The PDK used here is ASAP7 with modified .lib files: the timing, capacitance and power values were changed, while the .lef, .gds and wire RC files are unchanged. All results below are for the modified .lib, and differ from what the original PDK gives.

**config.mk**
```make
export PLATFORM = asap7
export DESIGN_NAME = hist_fsm_2stage
export DESIGN_NICKNAME = d
export VERILOG_FILES = /design/src/rtl/hist_fsm_2stage.sv
export SDC_FILE = /design/constraint.sdc
export NUM_CORES = 1
export LEC_CHECK = 0
export BC_NLDM_LIB_FILES = /design/modified/asap7sc7p5t_AO_RVT_FF_nldm_211120.lib /design/modified/asap7sc7p5t_INVBUF_RVT_FF_nldm_220122.lib /design/modified/asap7sc7p5t_OA_RVT_FF_nldm_211120.lib /design/modified/asap7sc7p5t_SIMPLE_RVT_FF_nldm_211120.lib /design/modified/asap7sc7p5t_SEQ_RVT_FF_nldm_220123.lib
export BUFFER_PORTS_ARGS = -buffer_cell BUFx2_ASAP7_75t_R
export CORE_UTILIZATION = 58
export CORNER = BC
export DETAILED_ROUTE_END_ITERATION = 6
export PLACE_DENSITY = 0.81
export SETUP_SLACK_MARGIN = 20.0
export SYNTH_ARGS = -nofsm -noshare
export SYNTH_HDL_FRONTEND = slang
export SYNTH_SLANG_ARGS = --single-unit
```
**constraint.sdc**
```tcl
# times in ps, capacitances in fF
create_clock -name clk -period 330 [get_ports clk]
set_clock_uncertainty 20 [all_clocks]
set_input_delay 33 -clock clk [delete_from_list [all_inputs] [get_ports clk]]
set_output_delay 33 -clock clk [all_outputs]
set_load 5 [all_outputs]
```
**src/rtl/hist_fsm_2stage.sv**
```systemverilog
// rtl/hist_fsm_2stage.sv - two-stage coarse/fine TDC histogram peak finder
//
// Purpose: bins ACQ_NUM TDC codes on their top CB_W bits, scans for the
// coarse peak, then bins a second ACQ_NUM codes on the next FB_W bits,
// keeping only codes whose coarse field matches the coarse peak, and scans
// for the fine peak. Result is tof = {peakCH, peakFH}.
//
// Optional feature macro: MIN_PEAK_EN (adds minPeak input / peakValid output;
// a coarse peak below minPeak skips the fine phase).
//
// Ports:
//   clk, res          clock, asynchronous active-high reset
//   start             one-cycle frame start (honoured only when idle)
//   wrEn, data        TDC event strobe and code
//   busy              frame in progress
//   hisNum            0 = coarse phase, 1 = fine phase
//   acq_count_finish  pulse on the last accepted event of a phase
//   peakCH, peakFH    coarse / fine peak bins
//   peakCnt           fine peak count
//   tof               {peakCH, peakFH}
//   peakDone          one-cycle pulse when results are valid
//   minPeak, peakValid  (MIN_PEAK_EN only)

module hist_fsm_2stage #(
    parameter int TDC_W   = 10,
    parameter int CB_W    = 5,
    parameter int FB_W    = 5,
    parameter int CNT_W   = 8,
    parameter int ACQ_NUM = 16
) (
    input  logic                  clk,
    input  logic                  res,
    input  logic                  start,
    input  logic                  wrEn,
    input  logic [TDC_W-1:0]      data,
`ifdef MIN_PEAK_EN
    input  logic [CNT_W-1:0]      minPeak,
    output logic                  peakValid,
`endif
    output logic                  busy,
    output logic                  hisNum,
    output logic                  acq_count_finish,
    output logic [CB_W-1:0]       peakCH,
    output logic [FB_W-1:0]       peakFH,
    output logic [CNT_W-1:0]      peakCnt,
    output logic [CB_W+FB_W-1:0]  tof,
    output logic                  peakDone
);

    localparam int IDX_W = (CB_W > FB_W) ? CB_W : FB_W;
    localparam int DEPTH = 1 << IDX_W;
    localparam int EV_W  = $clog2(ACQ_NUM + 1);
    localparam logic [IDX_W-1:0] C_LAST  = IDX_W'((1 << CB_W) - 1);
    localparam logic [IDX_W-1:0] F_LAST  = IDX_W'((1 << FB_W) - 1);
    localparam logic [EV_W-1:0]  EV_LAST = EV_W'(ACQ_NUM - 1);
    localparam logic [CNT_W-1:0] CNT_MAX = '1;

    typedef enum logic [2:0] {IDLE, ACQ_C, SCAN_C, ACQ_F, SCAN_F, DONE} state_t;
    state_t state, state_nxt;

    logic [CNT_W-1:0] hist [DEPTH];
    logic [EV_W-1:0]  ev_cnt;
    logic [IDX_W-1:0] scan_idx, max_idx, cand_idx, wr_idx;
    logic [CNT_W-1:0] max_cnt, cand_cnt, rd_cnt;
    logic [CB_W-1:0]  cbin;
    logic [FB_W-1:0]  fbin;
    logic             acq, scan, hit, ev_last, c_end, f_end, skip_fine;

    assign cbin = data[TDC_W-1 -: CB_W];
    assign fbin = data[TDC_W-CB_W-1 -: FB_W];
    assign tof  = {peakCH, peakFH};

    // Running maximum including the entry read this cycle; strict '>' keeps
    // the lowest index on ties and yields index 0 for an empty histogram.
    assign rd_cnt   = hist[scan_idx];
    assign cand_cnt = (rd_cnt > max_cnt) ? rd_cnt   : max_cnt;
    assign cand_idx = (rd_cnt > max_cnt) ? scan_idx : max_idx;
    assign wr_idx   = (state == ACQ_F) ? IDX_W'(fbin) : IDX_W'(cbin);
    assign ev_last  = (ev_cnt == EV_LAST);

    always_comb begin
        state_nxt        = state;
        busy             = 1'b0;
        hisNum           = 1'b0;
        peakDone         = 1'b0;
        acq_count_finish = 1'b0;
        acq              = 1'b0;
        scan             = 1'b0;
        hit              = 1'b0;
        c_end            = 1'b0;
        f_end            = 1'b0;
        skip_fine        = 1'b0;
`ifdef MIN_PEAK_EN
        skip_fine        = (cand_cnt < minPeak);
`endif
        case (state)
            IDLE: begin
                if (start) state_nxt = ACQ_C;
            end
            ACQ_C: begin
                busy = 1'b1;
                acq  = 1'b1;
                hit  = wrEn;
                if (wrEn && ev_last) begin
                    acq_count_finish = 1'b1;
                    state_nxt        = SCAN_C;
                end
            end
            SCAN_C: begin
                busy  = 1'b1;
                scan  = 1'b1;
                c_end = (scan_idx == C_LAST);
                if (c_end) state_nxt = skip_fine ? DONE : ACQ_F;
            end
            ACQ_F: begin
                busy   = 1'b1;
                hisNum = 1'b1;
                acq    = 1'b1;
                // Out-of-window events still count toward the phase length.
                hit    = wrEn && (cbin == peakCH);
                if (wrEn && ev_last) begin
                    acq_count_finish = 1'b1;
                    state_nxt        = SCAN_F;
                end
            end
            SCAN_F: begin
                busy   = 1'b1;
                hisNum = 1'b1;
                scan   = 1'b1;
                f_end  = (scan_idx == F_LAST);
                if (f_end) state_nxt = DONE;
            end
            DONE: begin
                peakDone  = 1'b1;
                state_nxt = IDLE;
            end
            default: state_nxt = IDLE;
        endcase
    end

    always_ff @(posedge clk or posedge res) begin
        if (res) begin
            state    <= IDLE;
            for (int i = 0; i < DEPTH; i++) hist[i] <= '0;
            ev_cnt   <= '0;
            scan_idx <= '0;
            max_idx  <= '0;
            max_cnt  <= '0;
            peakCH   <= '0;
            peakFH   <= '0;
            peakCnt  <= '0;
`ifdef MIN_PEAK_EN
            peakValid <= 1'b0;
`endif
        end else begin
            state <= state_nxt;
            if (acq && wrEn) ev_cnt <= ev_last ? '0 : ev_cnt + 1'b1;
            if (hit && (hist[wr_idx] != CNT_MAX)) hist[wr_idx] <= hist[wr_idx] + 1'b1;
            if (scan) begin
                // Clearing on read leaves the file empty for the next phase.
                hist[scan_idx] <= '0;
                if (c_end || f_end) begin
                    scan_idx <= '0;
                    max_idx  <= '0;
                    max_cnt  <= '0;
                end else begin
                    scan_idx <= scan_idx + 1'b1;
                    max_idx  <= cand_idx;
                    max_cnt  <= cand_cnt;
                end
            end
            if (c_end) begin
                peakCH <= cand_idx[CB_W-1:0];
`ifdef MIN_PEAK_EN
                if (skip_fine) begin
                    peakFH    <= '0;
                    peakCnt   <= '0;
                    peakValid <= 1'b0;
                end
`endif
            end
            if (f_end) begin
                peakFH  <= cand_idx[FB_W-1:0];
                peakCnt <= cand_cnt;
`ifdef MIN_PEAK_EN
                peakValid <= 1'b1;
`endif
            end
        end
    end

endmodule
```
**asap7_excerpts/config.mk**
```make
# From asap7/config.mk (excerpt)
# The design's config.mk overrides what is set with ?=.
export DONT_USE_CELLS          = *x1p*_ASAP7* *xp*_ASAP7*
export DONT_USE_CELLS          += SDF* ICG*
export MIN_ROUTING_LAYER       ?= M2
export MIN_CLK_ROUTING_LAYER   ?= M4
export MAX_ROUTING_LAYER       ?= M7
```
**asap7_excerpts/tech.lef**
```lef
# From asap7/lef/asap7_tech_1x_201209.lef (excerpt)
LAYER M2
  TYPE ROUTING ;
  DIRECTION HORIZONTAL ;
  WIDTH 0.018 ;
  PITCH 0.045 0.036 ;
END M2
LAYER M3
  TYPE ROUTING ;
  DIRECTION VERTICAL ;
  PITCH 0.036 ;
  WIDTH 0.018 ;
END M3
LAYER M4
  TYPE ROUTING ;
  DIRECTION HORIZONTAL ;
  PITCH 0.048 ;
  WIDTH 0.024 ;
END M4
LAYER M5
  TYPE ROUTING ;
  DIRECTION VERTICAL ;
  PITCH 0.048 ;
  WIDTH 0.024 ;
END M5
LAYER M6
  TYPE ROUTING ;
  DIRECTION HORIZONTAL ;
  PITCH 0.064 ;
  WIDTH 0.032 ;
END M6
LAYER M7
  TYPE ROUTING ;
  DIRECTION VERTICAL ;
  PITCH 0.064 ;
  WIDTH 0.032 ;
  TYPE ROUTING ;
  DIRECTION VERTICAL ;
END M7
# From asap7/lef/asap7sc7p5t_28_R_1x_220121a.lef (excerpt)
SITE asap7sc7p5t
  CLASS CORE ;
  SIZE 0.054 BY 0.270 ;
END asap7sc7p5t
```
**asap7_excerpts/setRC.tcl**
```tcl
# From asap7/setRC.tcl (excerpt)
# Resistance in kohm and capacitance in fF, per um of wire. Final timing uses extracted values instead.
set_layer_rc -layer M2 -resistance 4.62311E-02 -capacitance 1.84542E-01
set_layer_rc -layer M3 -resistance 3.63251E-02 -capacitance 1.53955E-01
set_layer_rc -layer M4 -resistance 2.03083E-02 -capacitance 1.89434E-01
set_layer_rc -layer M5 -resistance 1.93005E-02 -capacitance 1.71593E-01
set_layer_rc -layer M6 -resistance 1.18619E-02 -capacitance 1.76146E-01
set_layer_rc -layer M7 -resistance 1.25311E-02 -capacitance 1.47030E-01
set_wire_rc -signal -resistance 3.23151E-02 -capacitance 1.73323E-01
set_wire_rc -clock -resistance 5.13971E-02 -capacitance 1.44549E-01
```
**asap7_excerpts/modified/cells.lib**
```liberty
/* modified .lib: these are not the original PDK's values */
/* An excerpt, not the whole library; the values are the modified ones that the flow read. Cells:
   for some kinds of gate, the type with the most instances after synthesis of run 1. It also covers
   part of the worst setup path after synthesis of run 1. Delay tables are given for some arcs of
   that path, cut to the rows and columns near its slews and loads. Further tables are examples,
   with their first few index points only. All files have the units and conditions of the first.
   Other cells, attributes and tables are omitted. */
/* /design/modified/asap7sc7p5t_AO_RVT_FF_nldm_211120.lib (modified) */
library (asap7sc7p5t_AO_RVT_FF_nldm_211120) {
  delay_model : table_lookup;
  capacitive_load_unit (1,ff);
  leakage_power_unit : "1pW";
  time_unit : "1ps";
  voltage_unit : "1V";
  nom_voltage : 0.77;
  lu_table_template (delay_template_7x7_x1) {
    variable_1 : input_net_transition;
    variable_2 : total_output_net_capacitance;
  }
  cell (AO21x1_ASAP7_75t_R) {
    area : 0.08748;
    leakage_power () {
      value : 86.936;
    }
    pin (Y) {
      direction : output;
      function : "(A1 * A2) + (B)";
      max_capacitance : 46.08;
      timing () {
        related_pin : "A1";
        timing_sense : positive_unate;
        timing_type : combinational;
        cell_fall (delay_template_7x7_x1) {
          index_1 ("5, 10");
          index_2 ("1.44, 2.88, 5.76");
          values ( \
            "8.87819, 10.921, 14.6599", \
            "9.68344, 11.7289, 15.4705" \
          );
        }
      }
    }
    pin (A1) {
      direction : input;
      capacitance : 0.589008;
    }
    pin (A2) {
      direction : input;
      capacitance : 0.602464;
    }
    pin (B) {
      direction : input;
      capacitance : 0.60274;
    }
  }
}
/* /design/modified/asap7sc7p5t_INVBUF_RVT_FF_nldm_220122.lib (modified) */
library (asap7sc7p5t_INVBUF_RVT_FF_nldm_211120) {
  lu_table_template (delay_template_7x7_x1) {
    variable_1 : input_net_transition;
    variable_2 : total_output_net_capacitance;
  }
  cell (BUFx2_ASAP7_75t_R) {
    area : 0.0729;
    leakage_power () {
      value : 92.1973;
    }
    pin (Y) {
      direction : output;
      function : "A";
      max_capacitance : 92.16;
      timing () {
        related_pin : "A";
        timing_sense : positive_unate;
        timing_type : combinational;
        cell_rise (delay_template_7x7_x1) {
          index_1 ("5, 10");
          index_2 ("5.76, 11.52");
          values ( \
            "12.5105, 17.5545", \
            "13.5106, 18.5537" \
          );
        }
      }
    }
    pin (A) {
      direction : input;
      capacitance : 0.542419;
    }
  }
  cell (INVx1_ASAP7_75t_R) {
    area : 0.04374;
    leakage_power () {
      value : 32.9424;
    }
    pin (Y) {
      direction : output;
      function : "!A";
      max_capacitance : 46.08;
      timing () {
        related_pin : "A";
        timing_sense : negative_unate;
        timing_type : combinational;
        cell_fall (delay_template_7x7_x1) {
          index_1 ("10, 20");
          index_2 ("0.72, 1.44");
          values ( \
            "3.54626, 4.76203", \
            "4.46484, 6.09612" \
          );
        }
      }
    }
    pin (A) {
      direction : input;
      capacitance : 0.560647;
    }
  }
}
/* /design/modified/asap7sc7p5t_OA_RVT_FF_nldm_211120.lib (modified) */
library (asap7sc7p5t_OA_RVT_FF_nldm_211120) {
  lu_table_template (delay_template_7x7_x1) {
    variable_1 : input_net_transition;
    variable_2 : total_output_net_capacitance;
  }
  power_lut_template (power_template_7x7_x1) {
    variable_1 : input_transition_time;
    variable_2 : total_output_net_capacitance;
  }
  cell (OA211x2_ASAP7_75t_R) {
    area : 0.11664;
    leakage_power () {
      value : 74.7116;
    }
    pin (Y) {
      direction : output;
      function : "(A1 * B * C) + (A2 * B * C)";
      max_capacitance : 92.16;
      timing () {
        related_pin : "A1";
        timing_sense : positive_unate;
        timing_type : combinational;
        cell_rise (delay_template_7x7_x1) {
          index_1 ("5, 10");
          index_2 ("1.44, 2.88, 5.76");
          values ( \
            "13.9385, 16.0153, 19.4455", \
            "14.9607, 16.9686, 20.4152" \
          );
        }
      }
      internal_power () {
        related_pin : "C";
        when : "(!A1 * A2 * B)";
        rise_power (power_template_7x7_x1) {
          index_1 ("5, 10");
          index_2 ("1.44, 2.88");
          values ( \
            "0.217684, 0.223375", \
            "0.215665, 0.221163" \
          );
        }
      }
    }
    pin (A1) {
      direction : input;
      capacitance : 0.508696;
    }
    pin (A2) {
      direction : input;
      capacitance : 0.536194;
    }
    pin (B) {
      direction : input;
      capacitance : 0.410796;
    }
    pin (C) {
      direction : input;
      capacitance : 0.420425;
    }
  }
}
/* /design/modified/asap7sc7p5t_SIMPLE_RVT_FF_nldm_211120.lib (modified) */
library (asap7sc7p5t_SIMPLE_RVT_FF_nldm_250407) {
  lu_table_template (delay_template_7x7) {
    variable_1 : input_net_transition;
    variable_2 : total_output_net_capacitance;
  }
  power_lut_template (power_template_7x7) {
    variable_1 : input_transition_time;
    variable_2 : total_output_net_capacitance;
  }
  cell (AND3x1_ASAP7_75t_R) {
    area : 0.08748;
    cell_leakage_power : 41.2687;
    leakage_power () {
      value : 41.2687;
    }
    pin (Y) {
      direction : output;
      function : "(A * B * C)";
      max_capacitance : 46.08;
      internal_power () {
        related_pin : "C";
        rise_power (power_template_7x7) {
          index_1 ("5, 10, 20");
          index_2 ("0.72, 1.44");
          values ( \
            "0.271594, 0.278969", \
            "0.263585, 0.270881", \
            "0.256155, 0.260928" \
          );
        }
      }
    }
    pin (A) {
      direction : input;
      capacitance : 0.496525;
    }
    pin (B) {
      direction : input;
      capacitance : 0.46546;
    }
    pin (C) {
      direction : input;
      capacitance : 0.490517;
    }
  }
  cell (AND4x2_ASAP7_75t_R) {
    area : 0.11664;
    pin (Y) {
      direction : output;
      function : "(A * B * C * D)";
      max_capacitance : 92.16;
      timing () {
        related_pin : "A";
        timing_sense : positive_unate;
        timing_type : combinational;
        cell_rise (delay_template_7x7) {
          index_1 ("5, 10, 20");
          index_2 ("2.88, 5.76");
          values ( \
            "19.5252, 23.3594", \
            "20.3694, 24.2038", \
            "22.2634, 26.0912" \
          );
        }
      }
    }
    pin (A) {
      direction : input;
      capacitance : 0.499204;
    }
    pin (B) {
      direction : input;
      capacitance : 0.466368;
    }
    pin (C) {
      direction : input;
      capacitance : 0.464639;
    }
    pin (D) {
      direction : input;
      capacitance : 0.478114;
    }
  }
  cell (MAJx2_ASAP7_75t_R) {
    area : 0.13122;
    cell_leakage_power : 117.821;
    leakage_power () {
      value : 117.821;
    }
    pin (Y) {
      direction : output;
      function : "(A * B) + (A * C) + (B * C)";
      max_capacitance : 92.16;
      timing () {
        related_pin : "A";
        timing_sense : positive_unate;
        timing_type : combinational;
        cell_rise (delay_template_7x7) {
          index_1 ("5, 10");
          index_2 ("1.44, 2.88, 5.76");
          values ( \
            "11.3871, 13.1489, 16.1627", \
            "12.3768, 14.1358, 17.1423" \
          );
        }
      }
    }
    pin (A) {
      direction : input;
      capacitance : 0.699694;
    }
    pin (B) {
      direction : input;
      capacitance : 1.32574;
    }
    pin (C) {
      direction : input;
      capacitance : 1.14168;
    }
  }
  cell (NAND2x1_ASAP7_75t_R) {
    area : 0.08748;
    cell_leakage_power : 63.5298;
    leakage_power () {
      value : 63.5298;
    }
    pin (Y) {
      direction : output;
      function : "(!A) + (!B)";
      max_capacitance : 46.08;
      timing () {
        related_pin : "A";
        timing_sense : negative_unate;
        timing_type : combinational;
        cell_rise (delay_template_7x7) {
          index_1 ("5, 10, 20");
          index_2 ("0.72, 1.44, 2.88");
          values ( \
            "4.42032, 5.5616, 7.7801", \
            "5.35457, 6.50267, 8.73628", \
            "7.00775, 8.37381, 10.6955" \
          );
        }
      }
    }
    pin (A) {
      direction : input;
      capacitance : 1.17609;
    }
    pin (B) {
      direction : input;
      capacitance : 1.1778;
    }
  }
  cell (NOR2x1_ASAP7_75t_R) {
    area : 0.08748;
    cell_leakage_power : 30.2761;
    leakage_power () {
      value : 30.2761;
    }
    pin (Y) {
      direction : output;
      function : "(!A * !B)";
      max_capacitance : 46.08;
      timing () {
        related_pin : "A";
        timing_sense : negative_unate;
        timing_type : combinational;
        cell_rise (delay_template_7x7) {
          index_1 ("5, 10");
          index_2 ("0.72, 1.44");
          values ( \
            "3.29493, 4.21229", \
            "3.88677, 4.83341" \
          );
        }
      }
    }
    pin (A) {
      direction : input;
      capacitance : 1.00228;
    }
    pin (B) {
      direction : input;
      capacitance : 1.01585;
    }
  }
  cell (OR3x1_ASAP7_75t_R) {
    area : 0.08748;
    cell_leakage_power : 63.3418;
    leakage_power () {
      value : 63.3418;
    }
    pin (Y) {
      direction : output;
      function : "(A) + (B) + (C)";
      max_capacitance : 46.08;
    }
    pin (A) {
      direction : input;
      capacitance : 0.647158;
    }
    pin (B) {
      direction : input;
      capacitance : 0.607055;
    }
    pin (C) {
      direction : input;
      capacitance : 0.639805;
    }
  }
  cell (OR5x2_ASAP7_75t_R) {
    area : 0.13122;
    pin (Y) {
      direction : output;
      function : "(A) + (B) + (C) + (D) + (E)";
      max_capacitance : 92.16;
      timing () {
        related_pin : "D";
        timing_sense : positive_unate;
        timing_type : combinational;
        cell_rise (delay_template_7x7) {
          index_1 ("5, 10, 20");
          index_2 ("2.88, 5.76");
          values ( \
            "9.76441, 11.9617", \
            "10.5686, 12.7633", \
            "12.1605, 14.3471" \
          );
        }
      }
    }
    pin (A) {
      direction : input;
      capacitance : 0.56159;
    }
    pin (B) {
      direction : input;
      capacitance : 0.517318;
    }
    pin (C) {
      direction : input;
      capacitance : 0.515348;
    }
    pin (D) {
      direction : input;
      capacitance : 0.515226;
    }
    pin (E) {
      direction : input;
      capacitance : 0.556779;
    }
  }
  cell (TIEHIx1_ASAP7_75t_R) {
    area : 0.04374;
    cell_leakage_power : 0.873494;
    leakage_power () {
      value : 0.873494;
    }
    pin (H) {
      direction : output;
      function : "1";
    }
  }
  cell (XNOR2x2_ASAP7_75t_R) {
    area : 0.16038;
    cell_leakage_power : 120.405;
    leakage_power () {
      value : 120.405;
    }
    pin (Y) {
      direction : output;
      function : "(A * B) + (!A * !B)";
      max_capacitance : 92.16;
    }
    pin (A) {
      direction : input;
      capacitance : 0.876614;
    }
    pin (B) {
      direction : input;
      capacitance : 0.821615;
    }
  }
  cell (XOR2x2_ASAP7_75t_R) {
    area : 0.16038;
    pin (Y) {
      direction : output;
      function : "(A * !B) + (!A * B)";
      max_capacitance : 92.16;
      timing () {
        related_pin : "A";
        timing_sense : non_unate;
        timing_type : combinational;
        cell_rise (delay_template_7x7) {
          index_1 ("5, 10");
          index_2 ("1.44, 2.88, 5.76");
          values ( \
            "18.7767, 20.8782, 24.4554", \
            "19.9694, 22.0742, 25.6508" \
          );
        }
      }
    }
    pin (A) {
      direction : input;
      capacitance : 0.806619;
    }
    pin (B) {
      direction : input;
      capacitance : 0.876209;
    }
  }
}
/* /design/modified/asap7sc7p5t_SEQ_RVT_FF_nldm_220123.lib (modified) */
library (asap7sc7p5t_SEQ_RVT_FF_nldm_220123) {
  lu_table_template (delay_template_7x7) {
    variable_1 : input_net_transition;
    variable_2 : total_output_net_capacitance;
  }
  power_lut_template (passive_power_template_7x1) {
    variable_1 : input_transition_time;
  }
  cell (DFFASRHQNx1_ASAP7_75t_R) {
    area : 0.37908;
    leakage_power () {
      value : 156.35;
    }
    pin (QN) {
      direction : output;
      function : "IQN";
      max_capacitance : 46.08;
      timing () {
        related_pin : "CLK";
        timing_sense : non_unate;
        timing_type : rising_edge;
        cell_rise (delay_template_7x7) {
          index_1 ("5, 10, 20");
          index_2 ("0.72, 1.44");
          values ( \
            "19.5803, 21.4522", \
            "20.3833, 22.2605", \
            "21.8184, 23.6959" \
          );
        }
      }
    }
    pin (CLK) {
      direction : input;
      capacitance : 0.417616;
      internal_power () {
        when : "(!D * !RESETN * !SETN * !QN)";
        rise_power (passive_power_template_7x1) {
          index_1 ("5, 10");
          values ( \
            "0.2007, 0.197796" \
          );
        }
      }
    }
    pin (D) {
      direction : input;
      capacitance : 0.517446;
    }
    pin (RESETN) {
      direction : input;
      capacitance : 0.666414;
    }
    pin (SETN) {
      direction : input;
      capacitance : 0.966502;
    }
    ff (IQN,IQNN) {
      clear : "!SETN";
      clocked_on : "CLK";
      next_state : "!D";
      preset : "!RESETN";
    }
  }
}
```
The following results are with the modified .lib, not the original.
The excerpt's cells in the synthesized netlist of run 1
instances and area
  library cell      count  total area (µm²)
  AND3x1            378    33.067
  DFFASRHQNx1       300    113.724
  OA211x2           291    33.942
  AO21x1            260    22.745
  BUFx2             247    18.006
  INVx1             237    10.366
  NAND2x1           217    18.983
  OR3x1             97     8.486
  NOR2x1            32     2.799
  XNOR2x2           15     2.406
  XOR2x2            11     1.764
  MAJx2             2      0.262
  OR5x2             1      0.131
  AND4x2            1      0.117
  TIEHIx1           1      0.044
  other types (26)  676    75.641
  all cells         2766   342.484

Worst setup path after synthesis of run 1, arc by arc
Ideal clock, no wire load.

launch
  path type = input-to-reg
  input arrival = 33.0 ps

arcs
  library cell  arc    transitions  input slew (ps)  output load (fF)  cell delay (ps)
  BUFx2         A->Y   rise->rise   0.0              7.02              12.6
  INVx1         A->Y   rise->fall   15.4             1.08              4.8
  BUFx2         A->Y   fall->fall   5.6              4.90              12.0
  BUFx2         A->Y   fall->fall   9.9              4.49              12.6
  BUFx2         A->Y   fall->fall   9.3              4.57              12.5
  AND3x1        B->Y   fall->fall   9.4              0.52              8.5
  OR5x1         D->Y   fall->fall   3.8              0.58              15.4
  AO21x1        A1->Y  fall->fall   5.4              1.60              9.2
  NAND2x1       A->Y   fall->rise   6.1              0.50              4.3
  OR5x2         D->Y   rise->rise   4.8              4.65              11.1
  AND4x2        A->Y   rise->rise   9.1              3.97              21.7
  BUFx6f        A->Y   rise->rise   14.3             8.73              11.1
  XOR2x2        A->Y   rise->rise   8.0              3.69              22.6
  BUFx6f        A->Y   rise->rise   12.4             6.34              10.0
  BUFx4f        A->Y   rise->rise   6.4              5.51              9.7
  OA211x2       A1->Y  rise->rise   7.4              0.52              13.1

end of the path
  arrival = 224.0 ps
  data required time = 302.3 ps
  setup slack = 78.3 ps

The following results are with the modified .lib, not the original.
==> out/qor.csv, run 1 <==
metric,value,unit
outcome,finished with violations,
violations,negative hold slack,
clkSinkCount,300,
dieHeight,26.3,um
crit_path_end,hist[56]$_DFF_PP0_,
end_kind,flop,
worstMarginPinSlew,135,ps
cts-root-buf,BUFx8,
setup_viol,0,
synthToLayoutAreaGrowth,5.64,%
wl_per_cell,3.32,um
place_congestion,0.722,
seq_power_share,21.1,%
power_leakage,169,nW
cts_tree,built,
intPower,0.00444,W
drtPass1Iterations,5,
seq_area_frac_synth,33.2,%
critPathArrivalTime,336,ps
cts.path.max_buffers,3,
start_kind,flop,
wl,10.5,mm
grt_overflow,0,
startpoint,state[2]$_DFFE_PP0P_,
die_area,692,um^2
synthArstFlopShare,100,%
synthAdderAreaFrac,0.0766,%
grt_pass1_vias,25472,
finalHoldViolCount,1,
slew_violations,0,
ir_drop,14500,uV
routed_via_density,9.52,
maxCapViolCount,0,
r2r_start,state[2]$_DFFE_PP0P_,
drt-initial-drc-count,1090,
synth_top_area_share,33.2,%
whs,-0.00263,ps
synth_compound_area_share,27.7,%
grt_max_degree,75,
netlist_instances,2766,
ant_nets,0,
nets,2971,
setup.worst_path.class,reg2reg,
drt_drc_violations_left,0,
dp_hpwl,7.40,mm
yosysWarnings,1,
finalCriticalPeriod,322,ps
synth.most_common_cell,AND3x1,
ys.flop_type,DFFASRHQNx1,
netlist_top_cells_count,"378 x AND3x1, 300 x DFFASRHQNx1, 291 x OA211x2, 260 x AO21x1, 247 x BUFx2",
synth_area_leaders,"DFFASRHQNx1 33%, OA211x2 9.9%, AND3x1 9.7%",
tns,0,ps
slew_headroom,57.9,%
ios,46,
postSynthAreaPerCell,0.124,um^2
synthXorXnorAreaFrac,1.22,%
yosys.cell_types.count,41,
whs_path_depth,1,
synth_area_leader_cell,DFFASRHQNx1,
timing.fmax,3.10,GHz
pwr-share-comb,68.0,%
rr_worst_depth,15,
crit_path_max_fanout,62,
grt_first_pass_wirelength,15.0,mm
diodes,0,
synth_comb_area_leader,simple AND/OR/NAND/NOR gates,
rsz0062_at_grt,yes,
power_density,25200,nW/um^2
yosys.area_share.simple,28.8,%
h-tree-depth,1,
switchingPower,0.00467,W
sw_frac_of_total,51.3,%
fp.dieW,26.3,um
port_buffers,45,
via_count,29957,
pwr-share-clk,10.9,%
drive_above_1_share,28.0,%
coreArea,583,um^2
ys_ff_latch,300,
hold_class,reg2reg,
crit_required,344,ps
rows,89,
clock_latency,47,ps
r2r-end,hist[56]$_DFF_PP0_,
grt_usage,17.3,%
fin_crit_sh,97.7,%
synth_area,342,um^2
numCtsBuffers,18,
ff2ff_setup_slack,8,ps
clkSlewWorstSetupHoldPaths,10,ps
start_util,58.8,%
==> registers in the layout, summed over array words and instances (netlist names) <==
register	flops
ev_cnt	5
hist	256
max_cnt	8
max_idx	5
peakCH	5
peakCnt	8
peakFH	5
scan_idx	5
state	3
==> power by group through the flow <==
stage / registers (W) / logic (W) / clock network, W
floorplan: 0.00176 / 0.00519 / 0
global placement: 0.00190 / 0.00587 / 0
detailed placement: 0.00192 / 0.00596 / 0
CTS: 0.00191 / 0.00599 / 0.000978
global route: 0.00194 / 0.00631 / 0.00102
finish: 0.00192 / 0.00619 / 0.000990
==> repair_timing <==
| item | CTS | global route |
|---|---|---|
| resized for setup | 0 | 3 |
| setup buffers | 0 | 9 |
| gates cloned | 1 | 0 |
| setup endpoints to repair | 1 | 193 |
| pin swaps | 0 | 1 |
| hold buffers | 8 | 1 |
| hold endpoints to repair | 66 | 1 |
==> worst min path at each step <==
stage / start / end / slack [ps]
finish: peakFH[3]$_DFFE_PP0P_ / peakFH[3]$_DFFE_PP0P_ / -0.003
CTS: peakFH[3]$_DFFE_PP0P_ / peakFH[3]$_DFFE_PP0P_ / 0.2
floorplan: peakFH[0]$_DFFE_PP0P_ / peakFH[0]$_DFFE_PP0P_ / -1
global placement: peakFH[2]$_DFFE_PP0P_ / peakFH[2]$_DFFE_PP0P_ / -0.7
detailed placement: peakFH[1]$_DFFE_PP0P_ / peakFH[1]$_DFFE_PP0P_ / -0.5
global route: peakFH[3]$_DFFE_PP0P_ / peakFH[3]$_DFFE_PP0P_ / 0.9
==> per-stage QoR <==
stage               worst slack, ps  std cells  utilization (%)  area [um^2]  total power, W
floorplan                      78.3       3065                -          356         0.00695
global placement               23.4       3096             60.5          352         0.00777
detailed placement             19.4       3096             60.5          352         0.00788
CTS                            20.0       3137             61.9          361         0.00887
global route                   15.7       3147             62.1          362         0.00927
finish                         7.59       3147             62.1          362         0.00910
==> worst max-delay path, stage by stage, from the launching register on <==
cell and delay (ps):
DFFASRHQNx1 26, INVx1 10, OR3x2 20, BUFx6f 13, BUFx6f 21, AND3x1 12
OR5x1 15, AO21x1 9, NAND2x1 7, OR5x1 11, AND4x2 22, BUFx3 14
NAND2x2 10, BUFx6f 13, NAND2x1 18, OA211x2 16
==> layout by cell type (no fill, tap or decap), drive strengths merged <==
cell / n
BUF: 166
OA211: 291
OAI22: 9
AO21: 260
AOI211: 61
OR5: 55
AND4: 29
XNOR2: 15
OR3: 98
AND5: 2
CKINVDC: 2
OA21: 129
DFFASRHQN: 300
OAI21: 12
AND3: 378
XOR2: 11
OR4: 73
AO32: 19
INV: 245
TIEHI: 300
OR2: 18
AO221: 1
AO22: 3
MAJ: 2
AND2: 167
NOR3: 4
NAND3: 5
NAND2: 218
AO211: 13
NOR2: 34
AOI21: 49
==> layer usage <==
layer | wire [um] | GRT usage, % | part of all wire (%) | up-vias
M7 | 38 | 0.554 | 0.36 | -
M1 | - | - | - | 10006
M2 | 2710 | 37.2 | 26 | 15868
M3 | 5000 | 34.9 | 48 | 3613
M6 | 59 | 0.233 | 0.56 | 10
M5 | 564 | 5.79 | 5.4 | 41
M4 | 2080 | 6.72 | 20 | 419
==> area by class of cell <==
class                           count  area [um^2]
Clock buffer                       24         6.68
Clock inverter                      8         1.20
Fill cell                        2946          221
Inverter                          239         10.5
Multi-Input combinational cell   1956          198
Sequential cell                   300          114
Tap cell                          178         5.19
Tie cell                          300         13.1
Timing Repair Buffer              142         13.4
==> logic make-up after synthesis <==
group | count (synthesis)
fa+ha+maj | 2
compound gates | 847
buf+inv | 510
xor+xnor | 26
other cells | 1
flops | 300
simple gates | 1080
Note: power is estimated with default switching activity, not from simulation.
==> inputs of run 2 (changes only) <==
Settings changed: ABC_AREA from default to 1.
The following results are with the modified .lib, not the original.
==> run 2 against run 1 <==
Compared with the run above: the run still ends with negative hold slack unresolved; count of clock-buffer cells in the layout is 1 lower; largest power group unchanged; critical path depth is 2 higher; critical endpoint is now hist[92]$_DFF_PP0_; sequential power is 44% lower.
==> out/qor.csv, run 2 <==
metric,value,unit,change
crit_required,343,ps,was 344 ps
grt_max_degree,65,,was 75
seq_power_share,19.4,%,was 21.1%
rsz0062_at_grt,no,,was yes
wl_m2,2.64,mm,was 2.71 mm
nets,3064,,"was 2,971"
diodes,0,,unchanged
grt_pass1_vias,22411,,"was 25,472"
finalHoldViolCount,7,,was 1
via_count,25094,,"was 29,957"
dieHeight,26.5,um,was 26.3 um
pwr-share-comb,65.2,%,was 68.0%
grt_first_pass_wirelength,12.8,mm,was 15.0 mm
place_congestion,0.618,,was 0.722
setup_viol,0,,unchanged
clkSlewWorstSetupHoldPaths,14,ps,was 10 ps
netlist_top_cells_count,"835 x NOR2x1, 510 x INVx1, 300 x DFFASRHQNx1, 242 x AOI21x1, 238 x NOR3x1",,"was 378 x AND3x1, 300 x DFFASRHQNx1, 291 x OA211x2, 260 x AO21x1, 247 x BUFx2"
clock_latency,45,ps,was 47 ps
hold_class,in2async,,was reg2reg
port_buffers,45,,unchanged
drt-initial-drc-count,501,,"was 1,090"
crit_chain,INVx3 -> AOI21x1 -> NOR2x2 -> NOR2x1 -> BUFx6f -> AOI22x1 -> AOI21x1 -> NOR2x1 -> NAND2x1 -> NOR2x1 -> INVx1 -> NAND2x2 -> NOR2x1 -> NOR2x1 -> BUFx6f -> NOR2x1 -> NOR3x1,,was INVx1 -> OR3x2 -> BUFx6f -> BUFx6f -> AND3x1 -> OR5x1 -> AO21x1 -> NAND2x1 -> OR5x1 -> AND4x2 -> BUFx3 -> NAND2x2 -> BUFx6f -> NAND2x1 -> OA211x2
power_density,15100,nW/um^2,"was 25,200 nW/um^2"
clkSinkCount,300,,unchanged
dp_hpwl,6.23,mm,was 7.40 mm
largest_register_ffs,256,,unchanged
dr_wl_m4,1.26,mm,was 2.08 mm
worstMarginPinSlew,152,ps,was 135 ps
synth_area_leader_cell,DFFASRHQNx1,,unchanged
grt_overflow,0,,unchanged
top_register,hist,,unchanged
netlist_instances,2781,,"was 2,766"
drtPass1Iterations,4,,was 5
violations,negative hold slack,,unchanged
ios,46,,unchanged
ir_drop,8200,uV,"was 14,500 uV"
slew_headroom,52.6,%,was 57.9%
cts_tree,built,,unchanged
intPower,0.00216,W,was 0.00444 W
sw_frac_of_total,61.3,%,was 51.3%
fin_crit_sh,93.3,%,was 97.7%
synth_area,349,um^2,was 342 um^2
slew_violations,0,,unchanged
cts-resized-gates,0,,unchanged
synth_top_area_share,32.6,%,was 33.2%
seq_area_frac_synth,32.6,%,was 33.2%
nFillCells,3053,,"was 2,946"
wl_m3,4.39,mm,was 5.00 mm
cts-root-buf,BUFx8,,unchanged
postSynthAreaPerCell,0.126,um^2,was 0.124 um^2
die_area,704,um^2,was 692 um^2
synthToLayoutAreaGrowth,6.04,%,was 5.64%
largestRegisters,"hist: 256 flops, max_cnt: 8 flops, peakCnt: 8 flops",,unchanged
coreArea,594,um^2,was 583 um^2
path_delay_family,simple AND/OR/NAND/NOR gates,,unchanged
post-place-cells,3204,,"was 3,096"
path_buf_inv,4,,was 5
cts_setup_buffers,0,,unchanged
slowest_delay,35,ps,was 26 ps
crit_path_max_fanout,20,,was 62
h-tree-depth,1,,unchanged
pwr-share-clk,15.5,%,was 10.9%
grt_usage,14.4,%,was 17.3%
synth_area_leaders,"DFFASRHQNx1 33%, NOR2x1 21%, NOR3x1 11%",,"was DFFASRHQNx1 33%, OA211x2 9.9%, AND3x1 9.7%"
ys_ff_latch,300,,unchanged
drive_above_1_share,6.41,%,was 28.0%
tns,0,ps,unchanged
outcome,finished with violations,,unchanged
wl_per_cell,2.63,um,was 3.32 um
switchingPower,0.00343,W,was 0.00467 W
synth.most_common_cell,NOR2x1,,was AND3x1
start_util,58.7,%,was 58.8%
maxCapViolCount,0,,unchanged
start_kind,flop,,unchanged
slowest_stage,DFFASRHQNx1,,unchanged
critPathMostFrequentCell,NOR2x1,,was BUFx6f
finalCriticalPeriod,308,ps,was 322 ps
ys.flop_type,DFFASRHQNx1,,unchanged
whs,-7.09,ps,was -0.00263 ps
fp.dieW,26.5,um,was 26.3 um
timing.fmax,3.25,GHz,was 3.10 GHz
yosys.cell_types.count,31,,was 41
power_leakage,154,nW,was 169 nW
wl,8.51,mm,was 10.5 mm
cts.path.max_buffers,3,,unchanged
layout_commonest_cell,NOR2x1,,was AND3x1
routed_via_density,7.75,,was 9.52
synthArstFlopShare,100,%,unchanged
setup.worst_path.class,reg2reg,,unchanged
instances_no_fill,3239,,"was 3,147"
yosysWarnings,1,,unchanged
critPathArrivalTime,321,ps,was 336 ps
final_cell_mix,"835 x NOR2x1, 509 x INVx1, 300 x DFFASRHQNx1, 300 x TIEHIx1, 242 x AOI21x1",,"was 377 x AND3x1, 300 x DFFASRHQNx1, 300 x TIEHIx1"
rows,90,,was 89
numCtsBuffers,17,,was 18
drt_drc_violations_left,0,,unchanged
ant_nets,0,,unchanged
end_kind,flop,,unchanged
## run 2: cell count changes in the layout (fill, tap and decap cells not counted), sizes merged, moves of 65 or more
cell / change
OA211: -291
AO21: -255
AOI22: +190
OR4: -73
OR3: -95
AND3: -348
NAND2: -65
INV: +276
OA21: -124
NOR2: +809
NOR3: +243
AND2: -163
AOI21: +193
## run 2: kinds of logic after synthesis
kind of cell	after synthesis	share of synthesized area, %
other	1	0.0125
AOI/OAI and AO/OA	502	18.3
buffers and inverters	683	10.6
DFF	300	32.6
xor gates and xnor gates	13	0.597
and+or+nand+nor	1282	37.8
## run 2: timing repair
action,in CTS,in global routing
hold buffers,7,0
endpoints found under the hold margin,64,0
setup endpoints to repair,0,0
## run 2: power by group through the flow
stage | logic (W) | clock network, W | registers [W]
6_report | 0.00364 | 0.000864 | 0.00108
5_1_grt | 0.00376 | 0.000901 | 0.00110
4_1_cts | 0.00360 | 0.000866 | 0.00108
3_5_place_dp | 0.00358 | 0 | 0.00109
3_3_place_gp | 0.00353 | 0 | 0.00108
2_1_floorplan | 0.00317 | 0 | 0.00104
## run 2: per-stage QoR
step           power, W  utilization [%]  cell area (um^2)  hold slack (ps)  setup slack [ps]
2_1_floorplan   0.00421                -               362             3.03               126
3_3_place_gp    0.00462             61.1               363             2.60              50.2
3_5_place_dp    0.00467             61.1               363             2.52              48.9
4_1_cts         0.00555             62.3               370            0.261              46.0
5_1_grt         0.00576             62.3               370            0.636              24.9
6_report        0.00559             62.3               370            -7.09              22.1
## run 2: per-layer routing
| metal | GRT usage (%) | share of wire, % | vias up |
|---|---|---|---|
| M3 | 30.8 | 52 | 2231 |
| M2 | 33.6 | 31 | 13804 |
| M1 | - | - | 8875 |
| M4 | 3.12 | 15 | 182 |
| M5 | 2.59 | 2.5 | 2 |
| M7 | 0 | 0 | - |
| M6 | 0 | 0.035 | 0 |
## run 2: final cells by class
class	count	area (um^2)	share of cell area [%]
Tap cell	180	5.25	1.42
Tie cell	300	13.1	3.54
Multi-Input combinational cell	1797	198	53.5
Clock inverter	5	0.656	0.177
Inverter	517	22.8	6.15
Timing Repair Buffer	117	10.8	2.91
Sequential cell	300	114	30.7
Clock buffer	23	5.76	1.56
## run 2: worst paths after layout
| path | to | depth (start not counted) | slack (ps) | start |
|---|---|---|---|---|
| max | hist[92]$_DFF_PP0_ | 17 | 22 | state[1]$_DFFE_PP0P_ |
| min | peakCH[2]$_DFFE_PP0P_ | 4 | -7 | res |
| max reg2reg | hist[92]$_DFF_PP0_ | 17 | 22 | state[1]$_DFFE_PP0P_ |
| min reg2reg | peakCnt[2]$_DFFE_PP0P_ | 3 | 3 | peakCnt[2]$_DFFE_PP0P_ |
| max in group asynchronous | hist[137]$_DFF_PP0_ | 5 | 183 | res |
| min in group clk | peakCnt[2]$_DFFE_PP0P_ | 3 | 3 | peakCnt[2]$_DFFE_PP0P_ |
## run 2: worst register-to-register path: stages (launching register included)
cell and delay [ps]:
DFFASRHQNx1 35, INVx3 14, AOI21x1 9, NOR2x2 13, NOR2x1 40, BUFx6f 24
AOI22x1 18, AOI21x1 6, NOR2x1 6, NAND2x1 4, NOR2x1 5, INVx1 7
NAND2x2 8, NOR2x1 9, NOR2x1 23, BUFx6f 29, NOR2x1 22, NOR3x1 4
==> inputs of run 3 (changes only) <==
Settings changed: CORE_UTILIZATION 58 to 59, PLACE_DENSITY 0.81 to 0.79.
Clock period 330 ps to 290 ps, I/O delays scaled along.
The following results are with the modified .lib, not the original.
==> run 3 against run 2 <==
Compared with the run above: the flow now finishes without violations; sequential share of layout area down 0.36 points; first-iteration DRC count is 11% lower; sequential power rose by 14%; wire length rose by 1.2%; largest power group unchanged; global-route usage is 0.27 points higher; register-to-register slack improved by 6 ps; flip-flop and latch count did not move; critical endpoint is now hist[17]$_DFF_PP0_; critical path depth is 1 lower; critical path type unchanged; count of clock-buffer cells in the layout grew 2.
==> out/qor.csv, run 3 (synthesized netlist as in run 2, its figures left out) <==
metric,value,unit,change
outcome,finished clean,,was finished with violations
grt_pass1_vias,22611,,"was 22,411"
nFillCells,2985,,"was 3,053"
grt_overflow,0,,unchanged
ios,46,,unchanged
slew_headroom,47.9,%,was 52.6%
die_area,693,um^2,was 704 um^2
power_density,17500,nW/um^2,"was 15,100 nW/um^2"
wl,8.61,mm,was 8.51 mm
ff2ff_setup_slack,29,ps,was 22 ps
place_congestion,0.647,,was 0.618
end_kind,flop,,unchanged
largest_register_ffs,256,,unchanged
drt-initial-drc-count,445,,was 501
grt_max_degree,74,,was 65
worst_slack,28.5,ps,was 22.1 ps
grt_first_pass_wirelength,12.8,mm,about the same
numCtsBuffers,18,,was 17
port_buffers,45,,unchanged
pwr-share-clk,16.2,%,was 15.5%
ant_nets,0,,unchanged
sw_frac_of_total,60.1,%,was 61.3%
drtPass1Iterations,5,,was 4
nets,3108,,"was 3,064"
rows,89,,was 90
slew_violations,0,,unchanged
dp_hpwl,6.33,mm,was 6.23 mm
cts.path.max_buffers,3,,unchanged
r2r-end,hist[17]$_DFF_PP0_,,was hist[92]$_DFF_PP0_
maxCapViolCount,0,,unchanged
intPower,0.00262,W,was 0.00216 W
final_area,375,um^2,was 370 um^2
top_register,hist,,unchanged
cts-root-buf,BUFx8,,unchanged
power_leakage,159,nW,was 154 nW
pre_cts_slack,25.2,ps,was 48.9 ps
seq_power_share,18.7,%,was 19.4%
via_count,25309,,"was 25,094"
h-tree-depth,1,,unchanged
timing.fmax,3.82,GHz,was 3.25 GHz
hp-start,peakCnt[2]$_DFFE_PP0P_,,
critPathArrivalTime,274,ps,was 321 ps
setup.worst_path.class,reg2reg,,unchanged
whs_path_depth,3,,
placed_area,365,um^2,was 363 um^2
hold_end,peakCnt[2]$_DFFE_PP0P_,,
largestRegisters,"hist: 256 flops, max_cnt: 8 flops, peakCnt: 8 flops",,unchanged
coreArea,583,um^2,was 594 um^2
r2r_start,state[0]$_DFFE_PP0P_,,was state[1]$_DFFE_PP0P_
dieHeight,26.3,um,was 26.5 um
hold_class,reg2reg,,was in2async
layout_commonest_cell,NOR2x1,,unchanged
multi_input_area,198,um^2,unchanged
p_total,0.00655,W,was 0.00559 W
drive_above_1_share,7.79,%,was 6.41%
wl_per_cell,2.62,um,was 2.63 um
crit_required,303,ps,was 343 ps
clkSlewWorstSetupHoldPaths,8,ps,was 14 ps
start_kind,flop,,unchanged
seqCellArea,114,um^2,unchanged
crit_path_max_fanout,33,,was 20
clock_latency,44,ps,was 45 ps
final_cell_mix,"835 x NOR2x1, 509 x INVx1, 300 x DFFASRHQNx1, 300 x TIEHIx1, 242 x AOI21x1",,unchanged
routed_via_density,7.71,,was 7.75
switchingPower,0.00394,W,was 0.00343 W
finish.utilization,64.3,%,was 62.3%
finalCriticalPeriod,261,ps,was 308 ps
rsz0062_at_grt,no,,unchanged
pwr-share-comb,65.1,%,was 65.2%
fin_crit_sh,90.2,%,was 93.3%
grt_usage,14.7,%,was 14.4%
setup_viol,0,,unchanged
worstMarginPinSlew,167,ps,was 152 ps
rr_worst_depth,16,,was 17
fp.dieW,26.3,um,was 26.5 um
drt_drc_violations_left,0,,unchanged
diodes,0,,unchanged
synthToLayoutAreaGrowth,7.29,%,was 6.04%
start_util,59.9,%,was 58.7%
clkSinkCount,300,,unchanged
tns,0,ps,unchanged
ir_drop,8270,uV,was 8200 uV
cts_tree,built,,unchanged
finalHoldViolCount,0,,was 7
## run 3: cell count changes in the layout (fill, tap and decap cells not counted)
| cell | change |
|---|---|
| BUFx3 | +36 |
| BUFx6f | +3 |
| CKINVDCx5p33 | -1 |
| BUFx16f | +2 |
| BUFx2 | +2 |
| INVx3 | +2 |
| BUFx4f | +1 |
| BUFx4 | +1 |
## run 3: power by group through the flow
stage	Clock (W)	Combinational (W)	Sequential (W)
after detailed placement	0	0.00417	0.00123
after global placement	0	0.00411	0.00123
after floorplan	0	0.00361	0.00119
after global routing	0.00110	0.00441	0.00124
final	0.00106	0.00426	0.00123
after CTS	0.00107	0.00419	0.00123
## run 3: worst max-delay path: stages, from the launching register on
cell	delay (ps)
DFFASRHQNx1	28
INVx2	6
NAND2x1	13
NOR3x1	8
NOR2x2	10
BUFx3	21
NOR3x1	7
NOR2x1	5
AOI21x1	5
NOR2x1	6
NAND2x1	5
NOR2x1	5
BUFx4	27
XOR2x2	29
BUFx6f	11
NOR2x1	8
NOR3x1	3
## run 3: per-stage QoR
step / std cells / hold slack (ps)
6_report: 3283 / 2.60
5_1_grt: 3283 / 3.87
4_1_cts: 3269 / 2.73
3_5_place_dp: 3228 / 2.56
3_3_place_gp: 3228 / 2.65
2_1_floorplan: 3080 / 3.03
## run 3: worst max path at each step
stage,startpoint,end,slack [ps],cells past startpoint
after detailed placement,state[1]$_DFFE_PP0P_,hist[185]$_DFF_PP0_,25,16
after global routing,state[0]$_DFFE_PP0P_,hist[17]$_DFF_PP0_,25,16
after CTS,state[1]$_DFFE_PP0P_,hist[185]$_DFF_PP0_,22,16
after global placement,state[1]$_DFFE_PP0P_,hist[246]$_DFF_PP0_,28,19
after floorplan,state[0]$_DFFE_PP0P_,hist[11]$_DFF_PP0_,86,18
final,state[0]$_DFFE_PP0P_,hist[17]$_DFF_PP0_,29,16
## run 3: cell type report
class                      instances  share of cell area [%]
clock inverter                     6                   0.128
multi-input combinational       1797                    52.9
sequential                       300                    30.4
timing repair buffer             160                    3.91
inverter                         517                    6.08
tap                              178                    1.39
tie                              300                    3.50
clock buffer                      25                    1.73
## run 3: what timing repair did
item                                    4_1_cts  5_1_grt
resized for setup                             0        2
hold endpoints to repair                     51        0
hold buffers                                 10        0
setup buffers                                 0       14
endpoints found under the setup margin        0      180
## run 3: layer usage
| metal | routed length [um] | part of all wire [%] | global-route usage (%) | up-vias |
|---|---|---|---|---|
| M5 | 252 | 2.9 | 2.76 | 7 |
| M4 | 1350 | 16 | 3.50 | 220 |
| M1 | - | - | - | 8965 |
| M7 | 3 | 0.035 | 0.0562 | - |
| M3 | 4290 | 50 | 30.4 | 2217 |
| M2 | 2720 | 32 | 34.9 | 13898 |
| M6 | 3 | 0.035 | 0 | 2 |
